--- src/rtl/flappy_pkg.sv ---
// Shared types and constants for the flappy physics engine and draw controller.
package flappy_pkg;

   typedef enum logic [2:0] {
      S_IDLE,
      S_WALLS,
      S_BIRD,
      S_CHECK,
      S_DONE
   } state_t;

   localparam int GAP_Y_MIN = 8;

   localparam logic [7:0] LFSR_SEED = 8'hA5;
   // Fibonacci taps 8,6,5,4 expressed as a bit mask over q[7:0]
   localparam logic [7:0] LFSR_TAPS = 8'b1011_1000;

   localparam logic [2:0] COL_BIRD = 3'b010;
   localparam logic [2:0] COL_WALL = 3'b100;
   localparam logic [2:0] COL_BG   = 3'b111;

endpackage

--- src/rtl/flappy_lfsr.sv ---
// 8-bit Fibonacci LFSR feeding random gap heights on wall respawn.
module flappy_lfsr
   import flappy_pkg::*;
(
   input  logic       clk,
   input  logic       resetn,
   input  logic       i_load,
   input  logic       i_adv,
   output logic [7:0] o_q
);

   logic [7:0] r_q;
   logic       w_fb;

   assign w_fb = ^(r_q & LFSR_TAPS);
   assign o_q  = r_q;

   always_ff @(posedge clk or negedge resetn) begin
      if (!resetn) begin
         r_q <= LFSR_SEED;
      end else if (i_load) begin
         r_q <= LFSR_SEED;
      end else if (i_adv) begin
         r_q <= {r_q[6:0], w_fb};
      end
   end

endmodule

--- src/rtl/flappy_physics.sv ---
// Per-frame physics for the flappy game: walls, bird, collisions, score.
// Optional FLAPPY_LFSR_GAP_EN randomises gap height on each wall respawn.
module flappy_physics
   import flappy_pkg::*;
#(
   parameter int COORD_W      = 8,
   parameter int SCORE_W      = 8,
   parameter int NUM_WALLS    = 2,
   parameter int BIRD_X       = 20,
   parameter int BIRD_W       = 4,
   parameter int BIRD_H       = 4,
   parameter int BIRD_Y_START = 60,
   parameter int JUMP_VY      = 10,
   parameter int GRAVITY      = 4,
   parameter int MAX_FALL     = 12,
   parameter int WALL_X_START = 100,
   parameter int WALL_SPACING = 80,
   parameter int WALL_SPEED   = 4,
   parameter int WALL_WIDTH   = 10,
   parameter int WALL_RESPAWN = 159,
   parameter int SCREEN_H     = 120,
   parameter int GAP_H        = 30,
   parameter int GAP_Y_FIXED  = 40
) (
   input  logic                           clk,
   input  logic                           resetn,
   input  logic                           frame_tick,
   input  logic                           jump,
   input  logic                           restart,
   output logic                           busy,
   output logic                           done,
   output logic                           game_over,
   output logic [COORD_W-1:0]             bird_y,
   output logic [NUM_WALLS*COORD_W-1:0]   wall_x,
   output logic [NUM_WALLS*COORD_W-1:0]   gap_y,
   output logic [SCORE_W-1:0]             score
);

   localparam int CW1   = COORD_W + 1;
   localparam int IDX_W = (NUM_WALLS > 1) ? $clog2(NUM_WALLS) : 1;
   localparam int OLD_TH_I = BIRD_X - WALL_WIDTH;
   localparam int OV_LO_I  = BIRD_X - WALL_WIDTH + 1;

   localparam logic [IDX_W-1:0]      K_LAST  = IDX_W'(NUM_WALLS - 1);
   localparam logic [COORD_W-1:0]    K_Y0    = COORD_W'(BIRD_Y_START);
   localparam logic [COORD_W-1:0]    K_RESP  = COORD_W'(WALL_RESPAWN);
   localparam logic [COORD_W-1:0]    K_JUMP  = COORD_W'(JUMP_VY);
   localparam logic [COORD_W-1:0]    K_GAPF  = COORD_W'(GAP_Y_FIXED);
   localparam logic [CW1-1:0]        K_SPEED = CW1'(WALL_SPEED);
   localparam logic [CW1-1:0]        K_WW    = CW1'(WALL_WIDTH);
   localparam logic [CW1-1:0]        K_BX    = CW1'(BIRD_X);
   localparam logic [CW1-1:0]        K_BH    = CW1'(BIRD_H);
   localparam logic [CW1-1:0]        K_SH    = CW1'(SCREEN_H);
   localparam logic [CW1-1:0]        K_GH    = CW1'(GAP_H);
   localparam logic [CW1-1:0]        K_NGRAV = CW1'(-GRAVITY);
   localparam logic signed [CW1-1:0] K_NMAX  = CW1'(-MAX_FALL);
   localparam logic [CW1-1:0]        K_OV_HI = CW1'(BIRD_X + BIRD_W);
   localparam logic [CW1-1:0]        K_OV_LO =
      (OV_LO_I > 0) ? CW1'(OV_LO_I) : '0;
   localparam logic [CW1-1:0]        K_OLD_TH =
      (OLD_TH_I > 0) ? CW1'(OLD_TH_I) : '0;

   function automatic logic [COORD_W-1:0] wall_start(input int k);
      return COORD_W'(WALL_X_START + k * WALL_SPACING);
   endfunction

   state_t                      r_state;
   state_t                      w_state_nxt;
   logic [IDX_W-1:0]            r_idx;
   logic [COORD_W-1:0]          r_bird_y;
   logic signed [COORD_W-1:0]   r_vy;
   logic [COORD_W-1:0]          r_wall_x [NUM_WALLS];
   logic [COORD_W-1:0]          r_gap_y  [NUM_WALLS];
   logic [SCORE_W-1:0]          r_score;
   logic                        r_game_over;
   logic                        r_jump;

   logic [COORD_W-1:0]          w_old_x;
   logic [CW1-1:0]              w_sub_a;
   logic [CW1-1:0]              w_sub_b;
   logic [CW1-1:0]              w_sub;
   logic [CW1-1:0]              w_add_a;
   logic [CW1-1:0]              w_add_b;
   logic [CW1-1:0]              w_add;
   logic                        w_reload;
   logic                        w_respawn;
   logic                        w_score_inc;
   logic [COORD_W-1:0]          w_gap_new;
   logic [COORD_W-1:0]          w_new_y;
   logic [COORD_W-1:0]          w_new_vy;
   logic                        w_floor_hit;
   logic                        w_wall_hit;

   assign w_reload = (r_state == S_IDLE) && restart;

`ifdef FLAPPY_LFSR_GAP_EN
   localparam int GAP_RANGE = SCREEN_H - GAP_H - 2 * GAP_Y_MIN;
   localparam logic [COORD_W-1:0] K_GAP_RST = COORD_W'(LFSR_SEED);

   logic [7:0] w_lfsr;

   flappy_lfsr u_lfsr (
      .clk    (clk),
      .resetn (resetn),
      .i_load (w_reload),
      .i_adv  ((r_state == S_WALLS) && w_respawn),
      .o_q    (w_lfsr)
   );

   assign w_gap_new = COORD_W'(GAP_Y_MIN + (int'(w_lfsr) % GAP_RANGE));
`else
   localparam logic [COORD_W-1:0] K_GAP_RST = K_GAPF;

   assign w_gap_new = K_GAPF;
`endif

   assign w_old_x = r_wall_x[r_idx];

   // One subtractor and one adder, operands steered by the current state
   always_comb begin
      w_sub_a = {1'b0, w_old_x};
      w_sub_b = K_SPEED;
      if (r_state == S_BIRD) begin
         w_sub_a = {1'b0, r_bird_y};
         w_sub_b = {r_vy[COORD_W-1], r_vy};
      end
      w_sub = w_sub_a - w_sub_b;

      w_add_a = {1'b0, w_sub[COORD_W-1:0]};
      w_add_b = K_WW;
      if (r_state == S_BIRD) begin
         w_add_a = {r_vy[COORD_W-1], r_vy};
         w_add_b = K_NGRAV;
      end else if (r_state == S_CHECK) begin
         w_add_a = {1'b0, r_bird_y};
         w_add_b = K_BH;
      end
      w_add = w_add_a + w_add_b;
   end

   assign w_respawn   = {1'b0, w_old_x} < K_SPEED;
   assign w_score_inc = !w_respawn
                     && ({1'b0, w_old_x} >= K_OLD_TH)
                     && (w_add < K_BX);

   assign w_new_y  = w_sub[COORD_W] ? '0 : w_sub[COORD_W-1:0];
   assign w_new_vy = r_jump ? K_JUMP
                   : ($signed(w_add) < K_NMAX) ? K_NMAX[COORD_W-1:0]
                   : w_add[COORD_W-1:0];

   assign w_floor_hit = w_add >= K_SH;

   always_comb begin
      w_wall_hit = 1'b0;
      for (int k = 0; k < NUM_WALLS; k++) begin
         if (({1'b0, r_wall_x[k]} < K_OV_HI)
             && ({1'b0, r_wall_x[k]} >= K_OV_LO)
             && (({1'b0, r_bird_y} < {1'b0, r_gap_y[k]})
                 || (w_add > ({1'b0, r_gap_y[k]} + K_GH)))) begin
            w_wall_hit = 1'b1;
         end
      end
   end

   always_comb begin
      w_state_nxt = r_state;
      busy        = 1'b1;
      done        = 1'b0;
      unique case (r_state)
         S_IDLE: begin
            busy = 1'b0;
            if (!restart && frame_tick && !r_game_over) begin
               w_state_nxt = S_WALLS;
            end
         end
         S_WALLS: begin
            if (r_idx == K_LAST) begin
               w_state_nxt = S_BIRD;
            end
         end
         S_BIRD:  w_state_nxt = S_CHECK;
         S_CHECK: w_state_nxt = S_DONE;
         S_DONE: begin
            done        = 1'b1;
            w_state_nxt = S_IDLE;
         end
         default: begin
            busy        = 1'b0;
            w_state_nxt = S_IDLE;
         end
      endcase
   end

   always_ff @(posedge clk or negedge resetn) begin
      if (!resetn) begin
         r_state     <= S_IDLE;
         r_idx       <= '0;
         r_bird_y    <= K_Y0;
         r_vy        <= '0;
         r_score     <= '0;
         r_game_over <= 1'b0;
         r_jump      <= 1'b0;
         for (int k = 0; k < NUM_WALLS; k++) begin
            r_wall_x[k] <= wall_start(k);
            r_gap_y[k]  <= K_GAP_RST;
         end
      end else begin
         r_state <= w_state_nxt;
         // a jump landing on the clearing cycle survives into the next frame
         r_jump  <= jump | (r_jump & (r_state != S_BIRD));

         if (r_state == S_IDLE) begin
            r_idx <= '0;
         end

         if (w_reload) begin
            r_bird_y    <= K_Y0;
            r_vy        <= '0;
            r_score     <= '0;
            r_game_over <= 1'b0;
            r_jump      <= 1'b0;
            for (int k = 0; k < NUM_WALLS; k++) begin
               r_wall_x[k] <= wall_start(k);
               r_gap_y[k]  <= K_GAP_RST;
            end
         end

         if (r_state == S_WALLS) begin
            r_idx           <= r_idx + IDX_W'(1);
            r_wall_x[r_idx] <= w_respawn ? K_RESP : w_sub[COORD_W-1:0];
            if (w_respawn) begin
               r_gap_y[r_idx] <= w_gap_new;
            end
            if (w_score_inc && (r_score != '1)) begin
               r_score <= r_score + SCORE_W'(1);
            end
         end

         if (r_state == S_BIRD) begin
            r_bird_y <= w_new_y;
            r_vy     <= w_new_vy;
         end

         if ((r_state == S_CHECK) && (w_floor_hit || w_wall_hit)) begin
            r_game_over <= 1'b1;
         end
      end
   end

   for (genvar k = 0; k < NUM_WALLS; k++) begin : g_pack
      assign wall_x[k*COORD_W +: COORD_W] = r_wall_x[k];
      assign gap_y[k*COORD_W +: COORD_W]  = r_gap_y[k];
   end

   assign bird_y    = r_bird_y;
   assign score     = r_score;
   assign game_over = r_game_over;

endmodule
--- config.mk ---
export PLATFORM = ihp-sg13g2
export DESIGN_NAME = flappy_physics
export DESIGN_NICKNAME = d
export VERILOG_FILES = /design/src/rtl/flappy_pkg.sv /design/src/rtl/flappy_lfsr.sv /design/src/rtl/flappy_physics.sv
export SDC_FILE = /design/constraint.sdc
export NUM_CORES = 1
export LEC_CHECK = 0
export BUFFER_PORTS_ARGS = -buffer_cell sg13g2_buf_2
export CORE_MARGIN = 25
export CORE_UTILIZATION = 59
export CTS_CLUSTER_DIAMETER = 80
export DETAILED_ROUTE_END_ITERATION = 8
export GPL_TIMING_DRIVEN = 0
export PLACE_DENSITY = 0.8
export SLEW_MARGIN = 20
export SYNTH_ARGS = -nofsm -noshare
export SYNTH_HDL_FRONTEND = slang
export SYNTH_SLANG_ARGS = --single-unit
--- constraint.sdc ---
create_clock -name clk -period 6.05 [get_ports clk]
set_input_delay 0.3025 -clock clk [delete_from_list [all_inputs] [get_ports clk]]
set_output_delay 0.3025 -clock clk [all_outputs]
set_load 0.01 [all_outputs]
==> results of run 1 <==
==> path summary, 6_finish.rpt <==
| kind | start | end | cells after the start |
|---|---|---|---|
| max in group asynchronous | resetn | r_jump$_DFF_PN0_ | 4 |
| setup / recovery | bird_y[0]$_DFFE_PN0P_ | score[5]$_DFF_PN0_ | 18 |
| hold / removal | jump | r_jump$_DFF_PN0_ | 3 |
| setup reg to reg | bird_y[0]$_DFFE_PN0P_ | score[5]$_DFF_PN0_ | 18 |
| min in group asynchronous | resetn | r_vy[5]$_DFFE_PN0P_ | 2 |
| hold reg to reg | gap_y[8]$_DFF_PN0_ | gap_y[8]$_DFF_PN0_ | 1 |
==> cells in the final DEF (no fill, tap or decap), types with 6 or more instances in the layout <==
cell type | Yosys | layout
and2_1 | 34 | 34
nor3_1 | 20 | 20
nor2_1 | 59 | 59
buf_1 | 34 | 71
a21o_1 | 10 | 10
a22oi_1 | 15 | 15
a221oi_1 | 18 | 18
nand2_1 | 59 | 59
a21oi_1 | 46 | 46
buf_8 | 5 | 21
mux2_1 | 12 | 12
xor2_1 | 10 | 10
nand2b_1 | 15 | 15
o21ai_1 | 79 | 79
nor4_1 | 9 | 9
nand3_1 | 44 | 44
dfrbpq_1 | 62 | 62
or2_1 | 13 | 13
buf_2 | 8 | 63
buf_4 | 5 | 6
inv_1 | 48 | 50
xnor2_1 | 15 | 15
==> routing by layer <==
metal | global-route usage (%) | wire [um]
Metal4 | 0.469 | 1490
Metal3 | 15.6 | 9300
Metal2 | 25.3 | 10500
Metal5 | 0 | 86
==> logic make-up (layout without fill, tap and decap cells) <==
| family | after synthesis | in the layout | synth area share [%] |
|---|---|---|---|
| xor+xnor | 25 | 25 | 4.25 |
| simple gates | 281 | 281 | 28.5 |
| compound gates | 169 | 169 | 19.9 |
| flops | 62 | 62 | 35.6 |
| buf+inv | 100 | 211 | 9.03 |
| mux | 13 | 13 | 2.78 |
==> worst min-delay path, delay by kind of cell <==
kind | cells | cell delay, ps
buf+inv | 1 | 60
simple gates | 1 | 30
compound gates | 1 | 40
==> sequential cells by signal (all words and copies together) (netlist names) <==
register and cells:
gap_y 16, wall_x 16, bird_y 8, r_vy 8, score 8, r_state 3, game_over 1, r_idx 1
r_jump 1
==> power groups by stage <==
| stage | Clock [uW] | Sequential, uW | Combinational [uW] |
|---|---|---|---|
| 3_3_place_gp | 0 | 736 | 1170 |
| 6_report | 324 | 734 | 1290 |
| 3_5_place_dp | 0 | 740 | 1250 |
| 2_1_floorplan | 0 | 735 | 888 |
| 4_1_cts | 329 | 734 | 1260 |
| 5_1_grt | 347 | 743 | 1400 |
==> per-stage QoR <==
step | total power (uW) | area (um2) | hold WS, ps | utilization (%)
6_report | 2350 | 9710 | 130 | 69.4
5_1_grt | 2490 | 9710 | 109 | 69.4
4_1_cts | 2320 | 9710 | 113 | 69.4
3_3_place_gp | 1900 | 9040 | 278 | 64.6
3_5_place_dp | 1990 | 9310 | 280 | 66.5
2_1_floorplan | 1620 | 8540 | 266 | -
==> area by class of cell <==
type                       count  area [um2]
buffer                        52         510
clock buffer                  17         392
clock inverter                 2        10.9
fill                         728        4290
inverter                      48         261
multi-input combinational    488        4740
sequential                    62        3040
timing repair buffer          92         767
==> flow_metrics.py, run 1 <==
metrics = {
    "layout": {
        "stdcell_count": 761,
        "drive_above_1_share_pct": 12.6,
        "area_delta_synth_final_pct": 13.7,
        "final_nets": 766,
        "antennaDiodeCount": 0,
    },
    "routing": {
        "routedWlPerCell_um": 28.1,
        "via_per_inst": 6.82,
        "vias": 5188,
        "ant_nets": 0,
        "firstDrtPassIters": 4,
        "drt_iter0_drc": 521,
        "routed_wl_um": 21400,
        "drcViolationCount": 0,
    },
    "timing": {
        "slew_headroom_pct": 67.0,
        "max_freq_ghz": 0.357,
        "maxSlewViolCount": 0,
        "worstMarginPinSlew_ps": 828,
        "skew_ps": 12.0,
        "fin_ws_ps": 3250,
        "period_share_pct": 46.3,
        "drv_fanout": 1,
        "setup_violations": 0,
        "hold_viol_final": 0,
        "rsz0062_at_grt": "no",
        "finalCriticalPeriod_ps": 2800,
        "fin_setup_tns_ps": 0,
    },
    "synth": {
        "netlist_area_um2": 8540,
        "syn-mean-instance-area_um2": 13.1,
        "synth_top_flop_cell": "dfrbpq_1",
        "synth_nets": 655,
        "yosysWarningCount": 1,
        "yosys-top-cells-count": "o21ai_1 (79), dfrbpq_1 (62), nand2_1 (59), nor2_1 (59), inv_1 (48)",
        "yosysTopAreaCellShare_pct": 35.6,
        "yosysMostFrequentCell": "o21ai_1",
        "synth_cells": 650,
        "ys_ff_latch": 62,
        "yosysTopAreaCell": "dfrbpq_1",
        "ys_types": 33,
        "synth.area.top_cells": "dfrbpq_1 (36%), o21ai_1 (8.4%), nand2_1 (5.0%)",
        "ys_seq_area_share_pct": 35.6,
    },
    "die": {
        "initial_core_util_pct": 61.0,
        "die_w_um": 170,
        "die_h_um": 170,
        "num_rows": 31,
        "coreArea_um2": 14000,
        "io_pins": 56,
        "die_area_um2": 29000,
        "nWellTaps": 0,
    },
    "clock_network": {
        "cts.htree.levels": 4,
        "cts.sinks": 62,
        "clk_pin_slew_ps": 30,
        "cts.path.max_buffers": 2,
        "ctsResizeCount": 0,
        "cts-buffers-inserted": 17,
        "root_buffer": "buf_4",
        "insertion_delay_ps": 340,
        "holdBufCountCts": 0,
        "postCtsSetupBuffers": 0,
        "cts_tree": "done",
    },
    "worst_setup_path": {
        "critical_path_buf_inv_count": 6,
        "critPathLaunchType": "flop",
        "path_delay_family": "simple AND/OR/NAND/NOR gates",
        "path_max_fanout": 8,
        "cp_cell_sequence": "buf_4, buf_1, nand3b_1, and3_1, or3_1, a221oi_1, nor3_1, a221oi_1, buf_2, buf_1, a21oi_1, nor4_1, nand3_1, buf_4, buf_1, nor2_1, o21ai_1, o21ai_1",
        "max_stage_delay_ps": 280,
        "crit_required_ps": 6260,
        "crit_type": "reg2reg",
        "cp-end-kind": "flop",
        "rrSetupSlack_ps": 3250,
        "critPathSlowestCell": "nor4_1",
        "cpMostUsedCell": "buf_1",
        "cp.arrival_ps": 3010,
    },
    "place": {
        "place_worst_setup_slack_ps": 3330,
        "placed_cells": 742,
        "dp_hpwl_um": 16700,
        "port_buffers": 55,
        "gp_congestion": 0.523,
    },
    "global_routing": {
        "grt_max_degree": 17,
        "track_usage_pct": 10.1,
        "grt_pass1_vias": 5032,
        "grt_overflow": 0,
        "grt_pass1_wl_um": 33300,
        "antenna_found_initial": 0,
    },
    "status": {
        "violations": "fanout limit",
        "status": "complete, but fails checks",
    },
    "power": {
        "combinationalPowerShare_pct": 54.9,
        "p_per_area_nw_per_um2": 241,
        "peakVddDrop_mv": 3.58,
        "power_frac_seq_pct": 31.3,
        "sw_frac_of_total_pct": 41.0,
        "switchingPower_uw": 962,
        "p_clk_share_pct": 13.8,
        "leakagePower_uw": 0.316,
        "power.internal_uw": 1380,
    },
    "min_path": {
        "min_path_type": "in2reg",
    },
    "flow_run": {
        "cap_violations": 0,
    },
}
Note: power is estimated with default switching activity, not from simulation.
==> inputs of run 2 (changes only) <==
CORE_UTILIZATION = 54   (was 59)
PLACE_DENSITY = 0.77   (was 0.8)
clock period = 2.4 ns   (was 6.05 ns; I/O delays follow)
==> run 2 against run 1 <==
The flow finishes with violations (fanout limit, setup timing). Clock-buffer cell count stayed put. Routed wire length is 6.6% higher. Via count is 4.0% higher. Sequential power grew to 2.5 times the previous value. Cell count is 7.4% higher. Core utilization is 0.67 points lower. Die area is 6.5% higher. Sequential cell count stayed put. Worst setup slack worse by 3300 ps. Combinational power grew to 3.1 times the previous value. Hold slack worse by 91 ps. Critical path type unchanged. Largest power group unchanged. Highest routed layer unchanged.
==> flow_metrics.py, run 2 (synthesized netlist as in run 1, its figures left out) <==
metrics = {
    "status": {
        "status": "complete, but fails checks",
        "violations": "fanout limit, setup timing",
    },
    "clock_network": {
        "cts_tree": "done",
        "cts.htree.levels": 4,
        "cts.sinks": 62,
        "cts.path.max_buffers": 2,
        "cts-buffers-inserted": 17,
        "clk_pin_slew_ps": 30,
        "insertion_delay_ps": 340,
        "root_buffer": "buf_4",
    },
    "routing": {
        "metal3_length_um": 9590,
        "wl_metal4_um": 1810,
        "via_per_inst": 6.60,
        "firstDrtPassIters": 5,
        "drcViolationCount": 0,
        "drt_iter0_drc": 416,
        "routedWlPerCell_um": 27.9,
        "wl_metal2_um": 11300,
        "ant_nets": 0,
        "routed_wl_um": 22800,
        "vias": 5393,
    },
    "min_path": {
        "min_path_type": "in2reg",
    },
    "layout": {
        "final_nets": 822,
        "antennaDiodeCount": 0,
        "layout_common_cells": "buf_1 (105), o21ai_1 (79), buf_2 (73)",
        "area_delta_synth_final_pct": 21.8,
        "stdcell_count": 817,
        "utilization_pct": 68.7,
        "final_common_cell": "buf_1",
        "drive_above_1_share_pct": 17.1,
    },
    "place": {
        "dp_hpwl_um": 17000,
        "port_buffers": 55,
        "gp_congestion": 0.517,
        "placed_cells": 742,
    },
    "global_routing": {
        "antenna_found_initial": 0,
        "grt_pass1_wl_um": 33900,
        "grt_overflow": 0,
        "track_usage_pct": 9.52,
        "grt_max_degree": 17,
        "grt_pass1_vias": 5016,
    },
    "timing": {
        "drv_fanout": 1,
        "fin_ws_ps": -3.71,
        "slew_headroom_pct": 80.7,
        "finalCriticalPeriod_ps": 2400,
        "worstMarginPinSlew_ps": 485,
        "rsz0062_at_grt": "yes",
        "skew_ps": 7.27,
        "hold_viol_final": 0,
        "maxSlewViolCount": 0,
        "max_freq_ghz": 0.416,
        "setup_violations": 1,
        "period_share_pct": 100,
    },
    "die": {
        "nWellTaps": 0,
        "die_area_um2": 30900,
        "die_h_um": 176,
        "num_rows": 32,
        "io_pins": 56,
        "die_w_um": 176,
        "coreArea_um2": 15200,
        "initial_core_util_pct": 56.4,
    },
    "power": {
        "p_per_area_nw_per_um2": 637,
        "leakagePower_uw": 0.359,
        "peakVddDrop_mv": 16.6,
    },
    "worst_setup_path": {
        "path_max_fanout": 8,
        "cp.arrival_ps": 2620,
        "crit_type": "reg2reg",
        "crit_required_ps": 2620,
        "cp-end-kind": "flop",
        "critPathLaunchType": "flop",
    },
    "flow_run": {
        "cap_violations": 0,
    },
}
## run 2: cell count changes in the layout (fill, tap and decap cells not counted), sizes merged
cell / before / now
buf: 161 / 215
dlygate4sd3: 0 / 2
## run 2: final timing paths
kind / endpoint / cells after the start / from / slack [ps]
hold reg to reg: gap_y[6]$_DFF_PN0_ / 1 / gap_y[6]$_DFF_PN0_ / 290
max in group asynchronous: bird_y[6]$_DFFE_PN0P_ / 4 / resetn / 1620
setup reg to reg: game_over$_DFFE_PN0P_ / 15 / r_state[2]$_DFFE_PN0P_ / -4
hold / removal: r_state[0]$_DFFE_PN0P_ / 4 / restart / 40
setup / recovery: game_over$_DFFE_PN0P_ / 15 / r_state[2]$_DFFE_PN0P_ / -4
min in group asynchronous: r_vy[5]$_DFFE_PN0P_ / 2 / resetn / 170
## run 2: metal layers
layer / track usage [%] / vias to the layer above / part of all wire (%)
Metal2: 23.7 / 2440 / 50
Metal5: 0 / - / 0.17
Metal4: 0.835 / 10 / 7.9
Metal1: - / 2612 / -
Metal3: 14.7 / 331 / 42
## run 2: where the power goes
group,switching [uW],internal (uW)
clock,309,504
sequential,119,1750
combinational,2270,1680
## run 2: layout make-up
cell class	count	area [um2]
Clock buffer	17	392
Sequential cell	62	3040
Fill cell	764	4740
Timing Repair Buffer	153	1380
Clock inverter	2	10.9
Inverter	48	263
Multi-Input combinational cell	488	4850
Buffer	47	474
## run 2: worst max-delay path: stages, from the launching register on
cell and delay [ps]:
dfrbpq_1 270, nor2b_2 100, buf_1 90, a22oi_1 170, nand2_1 110, a221oi_1 160
buf_2 150, a21o_1 180, nor2b_1 150, a22oi_1 100, xor2_1 190, buf_2 160
o21ai_1 80, a21oi_1 80, a221oi_1 80, or4_1 210
## run 2: what timing repair did
| item | 4_1_cts | 5_1_grt |
|---|---|---|
| setup endpoints to repair | 21 | 17 |
| setup buffers | 19 | 40 |
| gates cloned | 0 | 0 |
| pin swaps | 13 | 33 |
| hold buffers | 2 | 0 |
| endpoints found under the hold margin | 2 | 0 |
| gates resized for setup | 19 | 44 |
## run 2: through the flow
| stage | setup TNS [ps] | setup slack (ps) | instance area (um2) | power, uW | hold slack (ps) |
|---|---|---|---|---|---|
| 2_1_floorplan | 0 | 262 | 8540 | 4090 | 215 |
| 3_3_place_gp | -6.56 | -3.42 | 9040 | 4810 | 278 |
| 3_5_place_dp | -3070 | -345 | 9310 | 5020 | 281 |
| 4_1_cts | 0 | 5.01 | 9960 | 6020 | 25.4 |
| 5_1_grt | -670 | -129 | 10400 | 7010 | 35.3 |
| 6_report | -3.71 | -3.71 | 10400 | 6630 | 38.6 |
==> inputs of run 3 (changes only) <==
CORE_MARGIN = not set   (was 25)
PLACE_DENSITY = 0.78   (was 0.77)
==> run 3 against run 2 <==
The flow finishes with violations (fanout limit). Cell area is 0.10% higher. Total power decreased by 0.80%. Combinational power decreased by 2%. Sequential share of layout area barely moved. First-iteration DRC count grew 35%. Hold slack improved by 9.8 ps. Highest routed layer unchanged. Sequential power about the same. Core utilization rose by 0.072 points. Global-route usage increased by 1.8 points. Clock-buffer cell count stayed put. Fmax increased by 1.7%. Critical path type unchanged.
==> flow_metrics.py, run 3 (synthesized netlist as in run 1, its figures left out) <==
metrics = {
    "status": {
        "status": "complete, but fails checks",
        "violations": "fanout limit",
    },
    "power": {
        "power_frac_seq_pct": 28.4,
        "peakVddDrop_mv": 15.6,
        "p_clk_share_pct": 12.4,
        "p_total_uw": 6570,
        "p_per_area_nw_per_um2": 631,
        "leakagePower_uw": 0.355,
        "power.internal_uw": 3920,
        "sw_frac_of_total_pct": 40.3,
        "switchingPower_uw": 2650,
        "combinationalPowerShare_pct": 59.2,
    },
    "worst_setup_path": {
        "cp.arrival_ps": 2580,
        "critPathLaunchType": "flop",
        "crit_end": "score[6]$_DFF_PN0_",
        "cp-startpoint": "r_idx$_DFFE_PN0P_",
        "reg2reg_to": "score[6]$_DFF_PN0_",
        "cp_cell_sequence": "buf_8, mux2_1, buf_8, nor2b_2, buf_8, nor2_2, a221oi_1, buf_2, and3_1, buf_8, o21ai_1, xnor2_1, nor4_2, nand3_1, buf_1, and2_2, o21ai_1, o21ai_1",
        "cp-end-kind": "flop",
        "critPathSlowestCell": "nor4_2",
        "rrSetupSlack_ps": 40,
        "path_max_fanout": 6,
        "critical_path_buf_inv_count": 6,
        "cpMostUsedCell": "buf_8",
        "cp.depth": 18,
        "path_delay_family": "simple AND/OR/NAND/NOR gates",
        "rr_worst_depth": 18,
        "crit_type": "reg2reg",
        "crit_required_ps": 2610,
        "max_stage_delay_ps": 230,
        "r2r-start": "r_idx$_DFFE_PN0P_",
    },
    "global_routing": {
        "antenna_found_initial": 0,
        "track_usage_pct": 11.3,
        "grt_overflow": 0,
        "grt_pass1_vias": 5049,
        "grt_pass1_wl_um": 33500,
        "grt_max_degree": 17,
    },
    "clock_network": {
        "cts_tree": "done",
        "clk_pin_slew_ps": 30,
        "cts.htree.levels": 4,
        "root_buffer": "buf_4",
        "cts.sinks": 62,
        "cts.path.max_buffers": 2,
        "cts-buffers-inserted": 17,
        "insertion_delay_ps": 340,
    },
    "timing": {
        "drv_fanout": 1,
        "holdWs_ps": 48.4,
        "fin_ws_ps": 36.7,
        "max_freq_ghz": 0.423,
        "worstMarginPinSlew_ps": 453,
        "hold_viol_final": 0,
        "rsz0062_at_grt": "yes",
        "skew_ps": 8.13,
        "setup_violations": 0,
        "finalCriticalPeriod_ps": 2360,
        "fin_setup_tns_ps": 0,
        "period_share_pct": 98.5,
        "slew_headroom_pct": 81.9,
        "maxSlewViolCount": 0,
    },
    "place": {
        "gp_congestion": 0.511,
        "placed_cell_area_um2": 9310,
        "port_buffers": 55,
        "dp_hpwl_um": 16500,
        "place_worst_setup_slack_ps": -378,
    },
    "layout": {
        "layout_common_cells": "buf_1 (105), o21ai_1 (79), buf_2 (73)",
        "design_area_um2": 10400,
        "area_delta_synth_final_pct": 22.0,
        "final_nets": 820,
        "final_common_cell": "buf_1",
        "drive_above_1_share_pct": 17.7,
        "antennaDiodeCount": 0,
    },
    "die": {
        "io_pins": 56,
        "nWellTaps": 0,
        "die_h_um": 161,
        "die_w_um": 161,
        "num_rows": 32,
        "initial_core_util_pct": 56.4,
        "die_area_um2": 25900,
        "coreArea_um2": 15200,
    },
    "routing": {
        "firstDrtPassIters": 4,
        "vias": 5493,
        "ant_nets": 0,
        "drcViolationCount": 0,
        "routed_wl_um": 22000,
        "drt_iter0_drc": 562,
        "via_per_inst": 6.74,
        "routedWlPerCell_um": 27.0,
    },
    "min_path": {
        "min_path_type": "in2reg",
    },
    "flow_run": {
        "cap_violations": 0,
    },
}
run 3: how the worst min path moves through the flow:
stage	to	cells after the start	slack, ps	start
after floorplan	r_jump$_DFF_PN0_	2	210	jump
after global placement	gap_y[6]$_DFF_PN0_	1	280	gap_y[6]$_DFF_PN0_
after detailed placement	gap_y[6]$_DFF_PN0_	1	280	gap_y[6]$_DFF_PN0_
after CTS	r_state[0]$_DFFE_PN0P_	4	30	restart
after global routing	r_state[0]$_DFFE_PN0P_	4	30	restart
final	r_state[0]$_DFFE_PN0P_	4	50	restart
run 3: metrics by stage:
step | util, % | cells
2_1_floorplan | - | 650
3_3_place_gp | 59.7 | 705
3_5_place_dp | 61.4 | 742
4_1_cts | 65.7 | 782
5_1_grt | 68.8 | 815
6_report | 68.8 | 815
run 3: what timing repair did:
item,in CTS,in global routing
hold buffers,2,0
endpoints found under the hold margin,2,0
endpoints found under the setup margin,20,19
resized for setup,19,47
setup buffers,19,40
pin swaps,12,43
run 3: worst min-delay path, cell delays in order:
cell      delay, ps
buf_2            60
inv_1            60
nand3_1          50
a221oi_1         60
run 3: power by group through the flow:
stage / Combinational, uW / Sequential [uW] / Clock (uW)
final: 3890 / 1870 / 813
after global routing: 4220 / 1880 / 872
after CTS: 3350 / 1850 / 822
after detailed placement: 3150 / 1860 / 0
after global placement: 2950 / 1850 / 0
after floorplan: 2240 / 1850 / 0
run 3: area by class of cell:
| class | instances | area [um2] |
|---|---|---|
| buffer | 46 | 459 |
| fill | 786 | 4730 |
| clock inverter | 2 | 10.9 |
| timing repair buffer | 152 | 1380 |
| inverter | 48 | 263 |
| clock buffer | 17 | 392 |
| sequential | 62 | 3040 |
| multi-input combinational | 488 | 4880 |
run 3: routing by layer:
layer	wire [um]	up-vias	GRT usage [%]
Metal5	101	-	0
Metal3	9490	351	17.5
Metal1	-	2613	-
Metal2	10600	2517	28.8
Metal4	1840	12	0.315
